==> config.mk <==
export PLATFORM = asap7
export DESIGN_NAME = pc_fetch_unit_flat
export DESIGN_NICKNAME = d
export VERILOG_FILES = /design/src/rtl/lc3_fetch_pkg.sv /design/src/rtl/pc_fetch_unit_if.sv /design/src/rtl/fetch_timer.sv /design/src/rtl/pc_fetch_unit.sv /design/src/flat_wrapper.sv
export SDC_FILE = /design/constraint.sdc
export NUM_CORES = 1
export LEC_CHECK = 0
export ABC_CLOCK_PERIOD_IN_PS = 259
export BUFFER_PORTS_ARGS = -buffer_cell BUFx2_ASAP7_75t_R
export CAP_MARGIN = 10
export CORE_ASPECT_RATIO = 1.2
export CORE_UTILIZATION = 40
export CORNER = TC
export CTS_CLUSTER_SIZE = 12
export DETAILED_ROUTE_END_ITERATION = 12
export PLACE_DENSITY = 0.73
export SYNTH_ARGS = -nofsm -noshare
export SYNTH_HDL_FRONTEND = slang
export SYNTH_SLANG_ARGS = --single-unit
==> constraint.sdc <==
# times in ps, capacitances in fF
create_clock -name Clk -period 259 [get_ports Clk]
set_input_delay 38.85 -clock Clk [delete_from_list [all_inputs] [get_ports Clk]]
set_output_delay 38.85 -clock Clk [all_outputs]
set_load 0.5 [all_outputs]
==> src/rtl/lc3_fetch_pkg.sv <==
// Shared types and constants for the LC-3 program-counter / instruction-fetch slice.
package lc3_fetch_pkg;

  localparam int WORD_W = 16;

  localparam logic [WORD_W-1:0] DEFAULT_RESET_PC = 16'h3000;

  typedef enum logic [1:0] {
    IDLE = 2'd0,
    REQ  = 2'd1,
    ERR  = 2'd2
  } fetch_state_t;

  // Successor address, modulo 2^WORD_W.
  function automatic logic [WORD_W-1:0] next_word_addr(input logic [WORD_W-1:0] addr);
    return addr + {{(WORD_W-1){1'b0}}, 1'b1};
  endfunction

endpackage

==> src/rtl/pc_fetch_unit_if.sv <==
// Memory read handshake between the fetch sequencer (master) and instruction memory (slave).
interface pc_fetch_unit_if;
  import lc3_fetch_pkg::*;

  logic              mem_req;
  logic [WORD_W-1:0] mem_addr;
  logic              mem_rdy;
  logic [WORD_W-1:0] mem_rdata;

  modport master (
    output mem_req,
    output mem_addr,
    input  mem_rdy,
    input  mem_rdata
  );

  modport slave (
    input  mem_req,
    input  mem_addr,
    output mem_rdy,
    output mem_rdata
  );

endinterface

==> src/rtl/fetch_timer.sv <==
// Saturating wait-state counter; flags the last permitted cycle of a memory request.
module fetch_timer #(
  parameter int TIMEOUT_CYCLES = 15
) (
  input  logic Clk,
  input  logic Reset_n,
  input  logic clear,
  input  logic enable,
  output logic expired
);

  localparam bit TIMEOUT_ON = (TIMEOUT_CYCLES > 0);
  localparam int CNT_W      = TIMEOUT_ON ? (($clog2(TIMEOUT_CYCLES + 1) > 0) ? $clog2(TIMEOUT_CYCLES + 1) : 1) : 1;
  localparam logic [CNT_W-1:0] LAST_COUNT = CNT_W'(TIMEOUT_ON ? (TIMEOUT_CYCLES - 1) : 0);

  logic [CNT_W-1:0] count;

  // Holds at all-ones rather than wrapping so a long stall can never look fresh.
  always_ff @(posedge Clk or negedge Reset_n) begin
    if (!Reset_n) begin
      count <= '0;
    end else if (clear) begin
      count <= '0;
    end else if (enable && (count != {CNT_W{1'b1}})) begin
      count <= count + 1'b1;
    end
  end

  assign expired = TIMEOUT_ON && enable && (count == LAST_COUNT);

endmodule

==> src/rtl/pc_fetch_unit.sv <==
// Program counter plus single-word instruction fetch sequencer with wait-state timeout.
module pc_fetch_unit
  import lc3_fetch_pkg::*;
#(
  parameter logic [WORD_W-1:0] RESET_PC       = DEFAULT_RESET_PC,
  parameter int                TIMEOUT_CYCLES = 15
) (
  input  logic              Clk,
  input  logic              Reset_n,
  input  logic [WORD_W-1:0] pc_next,
  input  logic              LD_PC,
  input  logic              fetch_start,
  pc_fetch_unit_if.master   mem,
  output logic [WORD_W-1:0] PC,
  output logic [WORD_W-1:0] pc_plus1,
  output logic [WORD_W-1:0] IR,
  output logic              fetch_busy,
  output logic              fetch_done,
  output logic              timeout_err
);

  fetch_state_t state;
  fetch_state_t next_state;

  logic launch_fetch;
  logic capture_ir;
  logic raise_err;
  logic clear_err;
  logic wait_enable;
  logic wait_expired;

  fetch_timer #(
    .TIMEOUT_CYCLES(TIMEOUT_CYCLES)
  ) u_timer (
    .Clk    (Clk),
    .Reset_n(Reset_n),
    .clear  (launch_fetch),
    .enable (wait_enable),
    .expired(wait_expired)
  );

  always_ff @(posedge Clk or negedge Reset_n) begin
    if (!Reset_n) begin
      state <= IDLE;
    end else begin
      state <= next_state;
    end
  end

  // A ready response on the final wait cycle takes priority over the timeout.
  always_comb begin
    next_state   = state;
    launch_fetch = 1'b0;
    capture_ir   = 1'b0;
    raise_err    = 1'b0;
    clear_err    = 1'b0;
    wait_enable  = 1'b0;
    unique case (state)
      IDLE: begin
        if (fetch_start) begin
          next_state   = REQ;
          launch_fetch = 1'b1;
        end
      end
      REQ: begin
        if (mem.mem_rdy) begin
          next_state = IDLE;
          capture_ir = 1'b1;
        end else begin
          wait_enable = 1'b1;
          if (wait_expired) begin
            next_state = ERR;
            raise_err  = 1'b1;
          end
        end
      end
      ERR: begin
        if (fetch_start) begin
          next_state   = REQ;
          launch_fetch = 1'b1;
          clear_err    = 1'b1;
        end
      end
      default: next_state = IDLE;
    endcase
  end

  // PC loads independently of the fetch; mem_addr snapshots the pre-load PC.
  always_ff @(posedge Clk or negedge Reset_n) begin
    if (!Reset_n) begin
      PC           <= RESET_PC;
      IR           <= '0;
      mem.mem_addr <= '0;
      fetch_done   <= 1'b0;
      timeout_err  <= 1'b0;
    end else begin
      if (LD_PC) begin
        PC <= pc_next;
      end
      if (launch_fetch) begin
        mem.mem_addr <= PC;
      end
      if (capture_ir) begin
        IR <= mem.mem_rdata;
      end
      fetch_done <= capture_ir;
      if (raise_err) begin
        timeout_err <= 1'b1;
      end else if (clear_err) begin
        timeout_err <= 1'b0;
      end
    end
  end

  assign pc_plus1    = next_word_addr(PC);
  assign mem.mem_req = (state == REQ);
  assign fetch_busy  = (state == REQ);

endmodule

==> src/flat_wrapper.sv <==
// flat-port wrapper written by rule: the top's interface ports become plain ports
module pc_fetch_unit_flat import lc3_fetch_pkg::*;
#(
  parameter logic [WORD_W-1:0] RESET_PC       = DEFAULT_RESET_PC,
  parameter int                TIMEOUT_CYCLES = 15
)
  (Clk, Reset_n, pc_next, LD_PC, fetch_start, PC, pc_plus1, IR, fetch_busy, fetch_done, timeout_err, mem_mem_req, mem_mem_addr, mem_mem_rdy, mem_mem_rdata);
  pc_fetch_unit_if mem_i ();
  input  logic Clk;
  input  logic Reset_n;
  input  logic [WORD_W-1:0] pc_next;
  input  logic LD_PC;
  input  logic fetch_start;
  output logic [WORD_W-1:0] PC;
  output logic [WORD_W-1:0] pc_plus1;
  output logic [WORD_W-1:0] IR;
  output logic fetch_busy;
  output logic fetch_done;
  output logic timeout_err;
  output wire logic [$bits(mem_i.mem_req)-1:0] mem_mem_req;
  output wire logic [$bits(mem_i.mem_addr)-1:0] mem_mem_addr;
  input wire logic [$bits(mem_i.mem_rdy)-1:0] mem_mem_rdy;
  input wire logic [$bits(mem_i.mem_rdata)-1:0] mem_mem_rdata;
  assign mem_mem_req = mem_i.mem_req;
  assign mem_mem_addr = mem_i.mem_addr;
  assign mem_i.mem_rdy = mem_mem_rdy;
  assign mem_i.mem_rdata = mem_mem_rdata;
  pc_fetch_unit #(.RESET_PC(RESET_PC), .TIMEOUT_CYCLES(TIMEOUT_CYCLES)) u_core (.Clk(Clk), .Reset_n(Reset_n), .pc_next(pc_next), .LD_PC(LD_PC), .fetch_start(fetch_start), .mem(mem_i), .PC(PC), .pc_plus1(pc_plus1), .IR(IR), .fetch_busy(fetch_busy), .fetch_done(fetch_done), .timeout_err(timeout_err));
endmodule
==> summary.md, run 1 <==
| Metric | Value |
|---|---|
| DP Wirelength | 605 microns |
| CP endpoint kind | output pin |
| GRT Overall Usage | 6.79% |
| Maximum VDD drop | 4.03 mV |
| Slowest stage cell, crit path | DFFASRHQNx1 |
| Overflow after GRT | 0 |
| Layout cell share with drive strength beyond 1 | 42.7% |
| Crit-path max FO | 3 |
| Reg2reg path depth | 4 |
| TritonCTS clock tree | done |
| Setup Skew | 3.59 ps |
| Cell Area, Synth | 39.8 sq um |
| Die height | 12.9 microns |
| Fmax | 2.98 GHz |
| Seq/Total Area, Yosys | 53.4% |
| Row count | 40 |
| Via density | 5.27 |
| Crit-path most repeated cell | BUFx3 |
| Initial Util | 40.6% |
| CTS max path bufs | 2 |
| CTS Sinks | 56 |
| Pin count of the biggest net entering global routing | 33 |
| Mapped Avg Cell Area | 0.142 sq um |
| HP Class | primary input to async pin |
| Slew @ Worst Pin | 140 ps |
| Share of the core filled with cells | 58.2% |
| Pre-CTS setup slack | -11.0 ps |
| Final setup violation count | 14 |
| Final Max Slew Viols | 0 |
| CP peak stage delay | 65 ps |
| Area grow syn2layout | 43.3% |
| Initial DRC count | 91 |
| Total chip power | 0.664 mW |
| CP Launch Type | flip-flop |
| Antenna diode count | 0 |
| Critical path class | flip-flop to output pin |
| Post-Route WL | 779 microns |
| Die area | 144 sq um |
| Post-layout min period | 335 ps |
| RSZ-0062 raised after global routing | true |
| CP Cell Sequence | OR4x1, BUFx3, OR3x1, OR2x2, XNOR2x2, BUFx3 |
| Total leakage power | 38.6 nW |
| Seq cells post-synth | 56 |
| First-pass GRT wire length | 1270 microns |
| Syn Inst Count | 281 |
| Fillers | 521 |
| Final WS setup | -76.2 ps |
| PD cells | 11600 nW/um^2 |
| Period Utilization, post-route | 129% |
| Post-DRT Antenna Nets | 0 |
| Setup_tns | -776 ps |
| Final std cells w/o fill | 572 |
| Placer Congestion | 0.572 |
| Residual DRC | 0 |
| Status | complete, but fails checks |
| Final Hold Viols | 0 |
| Placed cells | 524 |
| Cell variety after synth | 22 |
| Clock transition at path regs | 30 ps |
| # IOs | 105 |
| Violated checks | negative setup slack |
| Yosys warns | 1 |
| IO Port Bufs | 104 |
| Clock buffer count from CTS | 5 |
| Router iterations before antenna repair | 4 |
| Avg WL per Cell | 1.36 microns |
| Max cap viols | 0 |
| H-tree levels | 2 |
| Arr. time, crit path | 296 ps |
| Req. time, crit path | 220 ps |
| Via count | 3017 |
| Number of global-route vias before repair | 2925 |
| Fin nets | 528 |
| Core Box Area | 98.0 sq um |
| Clock Latency Late Sink | 58 ps |
| Die width | 11.1 microns |
| Clock Root Buffer | BUFx4 |
| Slew HR | 56.1% |
-- stage by stage --
step                hold slack, ps  cell area, sq um
global route                  1.45              57.0
global placement              62.6              52.8
CTS                           1.09              56.4
floorplan                     12.2              42.2
detailed placement            62.7              52.8
finish                       0.211              57.0
-- synthesized netlist by cell type --
cell / instances / area [sq um]
OR3x1: 7 / 0.612
XNOR2x1: 3 / 0.525
NAND2x1: 20 / 1.75
BUFx2: 14 / 1.02
INVx1: 57 / 2.49
OA21x2: 19 / 1.94
AO33x2: 1 / 0.146
XOR2x2: 1 / 0.160
DFFASRHQNx1: 56 / 21.2
XNOR2x2: 7 / 1.12
NOR2x1: 32 / 2.80
BUFx4f: 1 / 0.117
TIEHIx1: 1 / 0.0437
BUFx6f: 2 / 0.292
AND2x2: 7 / 0.612
AO32x1: 1 / 0.117
OR2x2: 2 / 0.175
AND3x1: 4 / 0.350
OAI21x1: 4 / 0.467
AOI21x1: 1 / 0.117
AO21x1: 33 / 2.89
OR4x1: 8 / 0.816
-- cell families after synthesis --
logic type	count (synthesis)	share of synthesized area [%]
simple gates	80	17.9
buf+inv	74	9.86
compound gates	59	14.3
flops	56	53.4
xor+xnor	11	4.54
other cells	1	0.110
-- state kept, by name (all words and copies together), names as in the netlist --
name / cells
u_core.IR: 16
u_core.PC: 16
u_core.fetch_done: 1
u_core.mem.mem_addr: 16
u_core.state: 2
u_core.timeout_err: 1
u_core.u_timer.count: 4
-- metal layers --
| metal | track usage (%) | part of all wire [%] | wire length, microns | vias to the layer above |
|---|---|---|---|---|
| M4 | 3.23 | 11 | 85 | 56 |
| M7 | 0 | 0 | 0 | - |
| M3 | 14.5 | 50 | 387 | 155 |
| M1 | - | - | - | 1217 |
| M5 | 3.25 | 6.2 | 48 | 0 |
| M2 | 12.3 | 33 | 256 | 1589 |
| M6 | 0 | 0 | 0 | 0 |
-- layout make-up --
cell class	count	area, sq um	share of cell area (%)
tie cells	56	2.45	4.29
flip-flops and latches	56	21.2	37.2
multi-input cells	150	14.6	25.6
clock inverters	1	0.0875	0.153
clock buffers	7	0.758	1.33
well taps	80	2.33	4.09
repair buffers	165	13.1	23.0
inverters	57	2.49	4.37
-- report_power, final --
part | internal (mW) | leakage (nW) | switching, mW
sequential | 0.269 | 9.72 | 0.0278
clock | 0.0538 | 1.01 | 0.0766
combinational | 0.136 | 27.8 | 0.100
total | 0.459 | 38.6 | 0.205
-- cells in the final DEF (no fill, tap or decap) --
cell type | netlist | layout
BUFx2 | 14 | 121
INVx1 | 57 | 57
DFFASRHQNx1 | 56 | 56
TIEHIx1 | 1 | 56
BUFx3 | 0 | 38
AO21x1 | 33 | 33
NOR2x1 | 32 | 32
NAND2x1 | 20 | 20
OA21x2 | 19 | 19
OR4x1 | 8 | 8
XNOR2x2 | 7 | 7
OR3x1 | 7 | 7
AND2x2 | 7 | 7
BUFx6f | 2 | 7
BUFx4 | 0 | 5
OAI21x1 | 4 | 4
AND3x1 | 4 | 4
XNOR2x1 | 3 | 3
OR2x2 | 2 | 2
XOR2x2 | 1 | 1
AO33x2 | 1 | 1
AO32x1 | 1 | 1
AOI21x1 | 1 | 1
BUFx8 | 0 | 1
INVx4 | 0 | 1
-- worst paths after layout --
| kind | to | start | slack [ps] |
|---|---|---|---|
| worst max-delay path | pc_plus1[7] | u_core.PC[2] | -76 |
| worst min-delay path | u_core.PC[14] | Reset_n | 0.2 |
| worst max register to register | u_core.u_timer.count[3] | u_core.state[0] | 31 |
| worst min register to register | u_core.u_timer.count[3] | u_core.u_timer.count[3] | 64 |
| max in group asynchronous | u_core.PC[4] | Reset_n | 169 |
| min in group Clk | u_core.u_timer.count[2] | fetch_start | 7 |
-- critical path: cells and delay by family, from the launching register on --
family | cells | cell delay (ps)
simple gates | 3 | 103
buf+inv | 2 | 41
flops | 1 | 65
xor+xnor | 1 | 28
-- what timing repair did --
action                                  CTS  global route
setup buffers                             4             9
resized for setup                        15             7
cloned                                    0             0
endpoints found under the setup margin   14            16
hold endpoints to repair                 31             0
pin swaps                                15             5
hold buffers                             31             0
(Power assumes the default switching activity.)
==> run 2, diff against run 1 <==
Settings changed: CELL_PAD_IN_SITES_DETAIL_PLACEMENT set to 1, CELL_PAD_IN_SITES_GLOBAL_PLACEMENT set to 2, CORE_UTILIZATION 40 to 29, PLACE_DENSITY 0.73 to 0.81, SETUP_SLACK_MARGIN set to 2.0.
==> summary.md, run 2 (synthesized netlist as in run 1, its figures left out) <==
| Metric | Value |
|---|---|
| Die area | 188 sq um (+31%) |
| Total chip power | 0.649 mW (-2.3%) |
| First-pass GRT wire length | 1490 microns (+17%) |
| Final std cells w/o fill | 584 (+2.1%) |
| Pre-CTS setup slack | -17.4 ps (-6.41 ps) |
| Reg2reg path depth | 5 (+1) |
| Period Utilization, post-route | 132% (+2.2 points) |
| Residual DRC | 0 (unchanged) |
| Slew HR | 65.9% (+9.7 points) |
| Fmax | 2.93 GHz (-1.7%) |
| Fillers | 952 (+83%) |
| Clock Latency Late Sink | 60 ps (about the same) |
| Largest regs | u_core.IR x16, u_core.PC x16, u_core.mem.mem_addr x16 |
| Violated checks | negative setup slack |
| CTS Sinks | 56 (unchanged) |
| Initial Util | 29.5% (-11 points) |
| Number of global-route vias before repair | 3102 (+6.1%) |
| Sw Share | 31.7% (+0.85 points) |
| Row count | 47 (+18%) |
| Placed cells | 538 (+2.7%) |
| DR WL M4 | 72 microns (-15%) |
| Net Sw Power | 0.206 mW (+0.43%) |
| Design Area, Final | 57.3 sq um (+0.43%) |
| CP Launch Type | flip-flop |
| Layout cell share with drive strength beyond 1 | 42.4% (-0.23 points) |
| Arr. time, crit path | 302 ps (+6 ps) |
| Placed Area | 53.2 sq um (+0.77%) |
| Die height | 14.8 microns (+15%) |
| Core Box Area | 135 sq um (+38%) |
| Setup_tns | -817 ps (-41.3 ps) |
| GRT Overall Usage | 5.98% (-0.81 points) |
| Clock buffer count from CTS | 5 (unchanged) |
| PD cells | 11300 nW/um^2 (-2.7%) |
| R2R Setup Slk | 39 ps (+8 ps) |
| CP endpoint kind | output pin |
| Max cap viols | 0 (unchanged) |
| Router iterations before antenna repair | 3 (-1) |
| Final setup violation count | 14 (unchanged) |
| Post-DRT Antenna Nets | 0 (unchanged) |
| Post-Route WL | 887 microns (+14%) |
| Crit-path max FO | 4 (+1) |
| Flip-flop and latch area | 21.2 sq um (unchanged) |
| Final Max Slew Viols | 0 (unchanged) |
| Multi-input gate area | 14.7 sq um (+0.40%) |
| Final WS setup | -82.0 ps (-5.79 ps) |
| Clock power share | 17.3% (-2.4 points) |
| WL M2 | 335 microns (+31%) |
| R2R Path End | u_core.IR[8] |
| Slew @ Worst Pin | 109 ps (-31.2 ps) |
| Critical Path Start | u_core.PC[7] |
| Status | complete, but fails checks |
| Share of the core filled with cells | 42.4% (-16 points) |
| H-tree levels | 2 (unchanged) |
| Area grow syn2layout | 44.0% |
| Critical path class | flip-flop to output pin |
| Pin count of the biggest net entering global routing | 35 (+6.1%) |
| Post-layout min period | 341 ps (+5.79 ps) |
| Antenna diode count | 0 (unchanged) |
| IO Port Bufs | 104 (unchanged) |
| Via density | 5.14 (-2.5%) |
| TritonCTS clock tree | done |
| Worst R2R Start | u_core.state[0] |
| Combinational share of power | 36.8% (+1.2 points) |
| Placer Congestion | 0.512 (-11%) |
| Avg WL per Cell | 1.52 microns (+12%) |
| Total leakage power | 38.2 nW (-0.97%) |
| Clock Root Buffer | BUFx4 |
| Critical Path Sink | pc_plus1[15] |
| Via count | 3002 (-0.50%) |
| Setup Skew | 4.24 ps (+0.650 ps) |
| Maximum VDD drop | 3.42 mV (-15%) |
| Clock transition at path regs | 29 ps (about the same) |
| Initial DRC count | 55 (-40%) |
| Die width | 12.7 microns (+14%) |
| Int Pwr | 0.443 mW (-3.5%) |
| Most frequent cells in the layout | BUFx2, INVx1, DFFASRHQNx1, TIEHIx1, BUFx3 |
| HP Class | primary input to async pin |
| Commonest non-fill, non-tap cell in the layout | BUFx2 |
| Flop pwr share | 45.9% (+1.1 points) |
| Hold WS | 4.44 ps (+4.23 ps) |
| Overflow after GRT | 0 (unchanged) |
| RSZ-0062 raised after global routing | true |
| Final Hold Viols | 0 (unchanged) |
| Fin nets | 528 (unchanged) |
| Routed M3 length | 436 microns (+13%) |
| Req. time, crit path | 220 ps (about the same) |
| DP Wirelength | 689 microns (+14%) |
| # IOs | 105 (unchanged) |
| CTS max path bufs | 2 (unchanged) |
run 2: critical path: stages, from the launching register on:
cell and delay (ps):
DFFASRHQNx1 66, OR4x1 51, OR3x1 42, OR4x1 41, XNOR2x1 23, BUFx3 18
run 2: worst min-delay path by stage:
stage               slack [ps]                 endpoint  cells after the start
floorplan                   12            u_core.PC[12]                      0
global placement            58  u_core.mem.mem_addr[14]                      1
detailed placement          59  u_core.mem.mem_addr[13]                      1
CTS                          5  u_core.u_timer.count[1]                      3
global route                 5  u_core.u_timer.count[1]                      3
finish                       4  u_core.mem.mem_addr[13]                      2
run 2: repair_timing:
action,in CTS,in global routing
pin swaps,12,6
hold endpoints to repair,51,0
endpoints found under the setup margin,14,17
gates resized for setup,16,8
setup buffers,4,5
hold buffers,32,0
run 2: final cells by class:
| cell class | instances | share of cell area [%] |
|---|---|---|
| inverter | 57 | 4.35 |
| clock buffer | 5 | 0.891 |
| tie | 56 | 4.28 |
| tap | 94 | 4.78 |
| timing repair buffer | 165 | 22.9 |
| sequential | 56 | 37.1 |
| multi-input combinational | 150 | 25.6 |
| clock inverter | 1 | 0.127 |
run 2: metal layers:
layer  part of all wire (%)  vias to the layer above  track usage, %
M1                        -                     1215               -
M2                       38                     1584            12.4
M3                       49                      146            12.0
M4                      8.1                       57            2.68
M5                      4.7                        0            2.22
M6                        0                        0               0
M7                        0                        -               0
run 2: power by group through the flow:
stage / clock network [mW] / logic, mW / registers, mW
floorplan: 0 / 0.129 / 0.304
global placement: 0 / 0.220 / 0.304
detailed placement: 0 / 0.222 / 0.305
CTS: 0.117 / 0.237 / 0.298
global route: 0.123 / 0.255 / 0.301
finish: 0.112 / 0.239 / 0.298
==> run 3, diff against run 2 <==
Settings changed: CORE_UTILIZATION 29 to 30, CTS_BUF_LIST set to BUFx4_ASAP7_75t_R BUFx8_ASAP7_75t_R, PLACE_DENSITY 0.81 to 0.83.
==> summary.md, run 3 (synthesized netlist as in run 1, its figures left out) <==
| Metric | Value |
|---|---|
| Clock transition at path regs | 28 ps (about the same) |
| Violated checks | negative setup slack |
| Initial DRC count | 67 (+22%) |
| Fin nets | 534 (+1.1%) |
| Routed M3 length | 467 microns (+7.1%) |
| DP Wirelength | 691 microns (+0.32%) |
| RSZ-0062 raised after global routing | true |
| CP Launch Type | flip-flop |
| Total leakage power | 39.4 nW (+3.2%) |
| Commonest non-fill, non-tap cell in the layout | BUFx2 |
| DR WL M4 | 79 microns (+9.7%) |
| Antenna diode count | 0 (unchanged) |
| Router iterations before antenna repair | 3 (unchanged) |
| TritonCTS clock tree | done |
| GRT Overall Usage | 6.35% (+0.37 points) |
| Final Hold Viols | 0 (unchanged) |
| Final setup violation count | 14 (unchanged) |
| Maximum VDD drop | 3.90 mV (+14%) |
| Setup_tns | -846 ps (-29.4 ps) |
| Fillers | 899 (-5.6%) |
| Setup Skew | 3.74 ps (-0.497 ps) |
| PD cells | 11600 nW/um^2 (+2.6%) |
| Slew @ Worst Pin | 139 ps (+29.4 ps) |
| Fmax | 2.97 GHz (+1.3%) |
| Overflow after GRT | 0 (unchanged) |
| # IOs | 105 (unchanged) |
| Max cap viols | 0 (unchanged) |
| Number of global-route vias before repair | 3220 (+3.8%) |
| Pin count of the biggest net entering global routing | 41 (+17%) |
| Slew HR | 56.7% (-9.2 points) |
| HP Class | primary input to flip-flop |
| Total chip power | 0.673 mW (+3.8%) |
| Status | complete, but fails checks |
| First-pass GRT wire length | 1510 microns (+1.2%) |
| Most frequent cells in the layout | BUFx2, INVx1, DFFASRHQNx1, TIEHIx1, BUFx3 |
| CTS max path bufs | 2 (unchanged) |
| CTS Sinks | 56 (unchanged) |
| Clock Latency Late Sink | 58 ps (about the same) |
| Multi-input gate area | 14.7 sq um (unchanged) |
| Clock buffer count from CTS | 5 (unchanged) |
| Req. time, crit path | 220 ps (about the same) |
| Die area | 183 sq um (-2.8%) |
| Final WS setup | -77.5 ps (+4.49 ps) |
| Flip-flop and latch area | 21.2 sq um (unchanged) |
| Initial Util | 30.6% (+1.1 points) |
| Layout cell share with drive strength beyond 1 | 43.4% (+0.92 points) |
| Final Max Slew Viols | 0 (unchanged) |
| Post-Route WL | 910 microns (+2.6%) |
| Via density | 5.24 (+2.0%) |
| Die height | 14.6 microns (-1.4%) |
| Row count | 46 (-2.1%) |
| Avg WL per Cell | 1.54 microns (+1.5%) |
| Die width | 12.5 microns (-1.4%) |
| Core Box Area | 130 sq um (-3.6%) |
| IO Port Bufs | 104 (unchanged) |
| Largest regs | u_core.IR x16, u_core.PC x16, u_core.mem.mem_addr x16 |
| Via count | 3093 (+3.0%) |
| CP endpoint kind | output pin |
| Crit-path max FO | 3 (-1) |
| H-tree levels | 2 (unchanged) |
| Residual DRC | 0 (unchanged) |
| Arr. time, crit path | 298 ps (-4 ps) |
| WL M2 | 317 microns (-5.4%) |
| Area grow syn2layout | 45.6% |
| Placer Congestion | 0.516 (+0.72%) |
| Post-DRT Antenna Nets | 0 (unchanged) |
| Period Utilization, post-route | 130% (-1.7 points) |
| Critical path class | flip-flop to output pin |
| Clock Root Buffer | BUFx4 |
| Post-layout min period | 337 ps (-4.49 ps) |
-- run 3: changes by cell type in the layout (fill, tap and decap cells not counted) --
| cell | change |
|---|---|
| BUFx3 | +7 |
| INVx3 | -1 |
| BUFx4 | +2 |
| BUFx2 | +1 |
| BUFx6f | -2 |
| BUFx8 | +1 |
-- run 3: path summary, 6_finish.rpt --
check                                              from                 endpoint  slack, ps  cells past startpoint
min in group asynchronous                       Reset_n             u_core.PC[0]         17                      3
worst min register to register  u_core.u_timer.count[3]  u_core.u_timer.count[3]         64                      1
worst min-delay path                        fetch_start  u_core.u_timer.count[1]          7                      3
worst max register to register          u_core.state[1]  u_core.u_timer.count[3]         40                      4
max in group asynchronous                       Reset_n        u_core.fetch_done        160                      4
worst max-delay path                       u_core.PC[4]             pc_plus1[15]        -78                      5
-- run 3: through the flow --
| step | utilization, % | instance area (sq um) | worst slack, ps | instances | hold slack (ps) |
|---|---|---|---|---|---|
| global placement | 40.7 | 52.9 | -12.8 | 535 | 52.2 |
| global route | 44.5 | 57.9 | -89.2 | 590 | 5.71 |
| detailed placement | 40.7 | 52.9 | -16.6 | 535 | 52.4 |
| finish | 44.5 | 57.9 | -77.5 | 590 | 7.48 |
| CTS | 44.0 | 57.2 | -78.4 | 582 | 0.853 |
| floorplan | - | 42.2 | -27.7 | 336 | 12.2 |
-- run 3: where the power goes --
part / internal (mW) / switching, mW / total [mW]
combinational: 0.136 / 0.104 / 0.240
sequential: 0.269 / 0.0277 / 0.297
clock: 0.0617 / 0.0739 / 0.136
total: 0.468 / 0.206 / 0.673
-- run 3: critical path: stages, from the launching register on --
cell	delay (ps)
DFFASRHQNx1	68
OR4x1	46
OR3x1	41
OR4x1	42
XNOR2x1	23
BUFx3	18
-- run 3: metal layers --
metal | track usage, % | vias up | part of all wire (%)
M6 | 0 | 0 | 0
M2 | 12.3 | 1661 | 35
M7 | 0 | - | 0
M4 | 2.61 | 51 | 8.7
M1 | - | 1231 | -
M3 | 13.6 | 150 | 51
M5 | 2.42 | 0 | 4.9
-- run 3: timing repair --
action	in CTS	in global routing
endpoints found under the hold margin	47	4
setup endpoints to repair	14	17
hold buffers	32	1
pin swaps	13	8
setup buffers	8	8
gates resized for setup	20	1
-- run 3: final cells by class --
cell class	count	share of cell area, %
clock buffers	8	1.54
inverters	57	4.30
repair buffers	171	23.4
tie cells	56	4.23
flip-flops and latches	56	36.6
multi-input cells	150	25.3
well taps	92	4.63
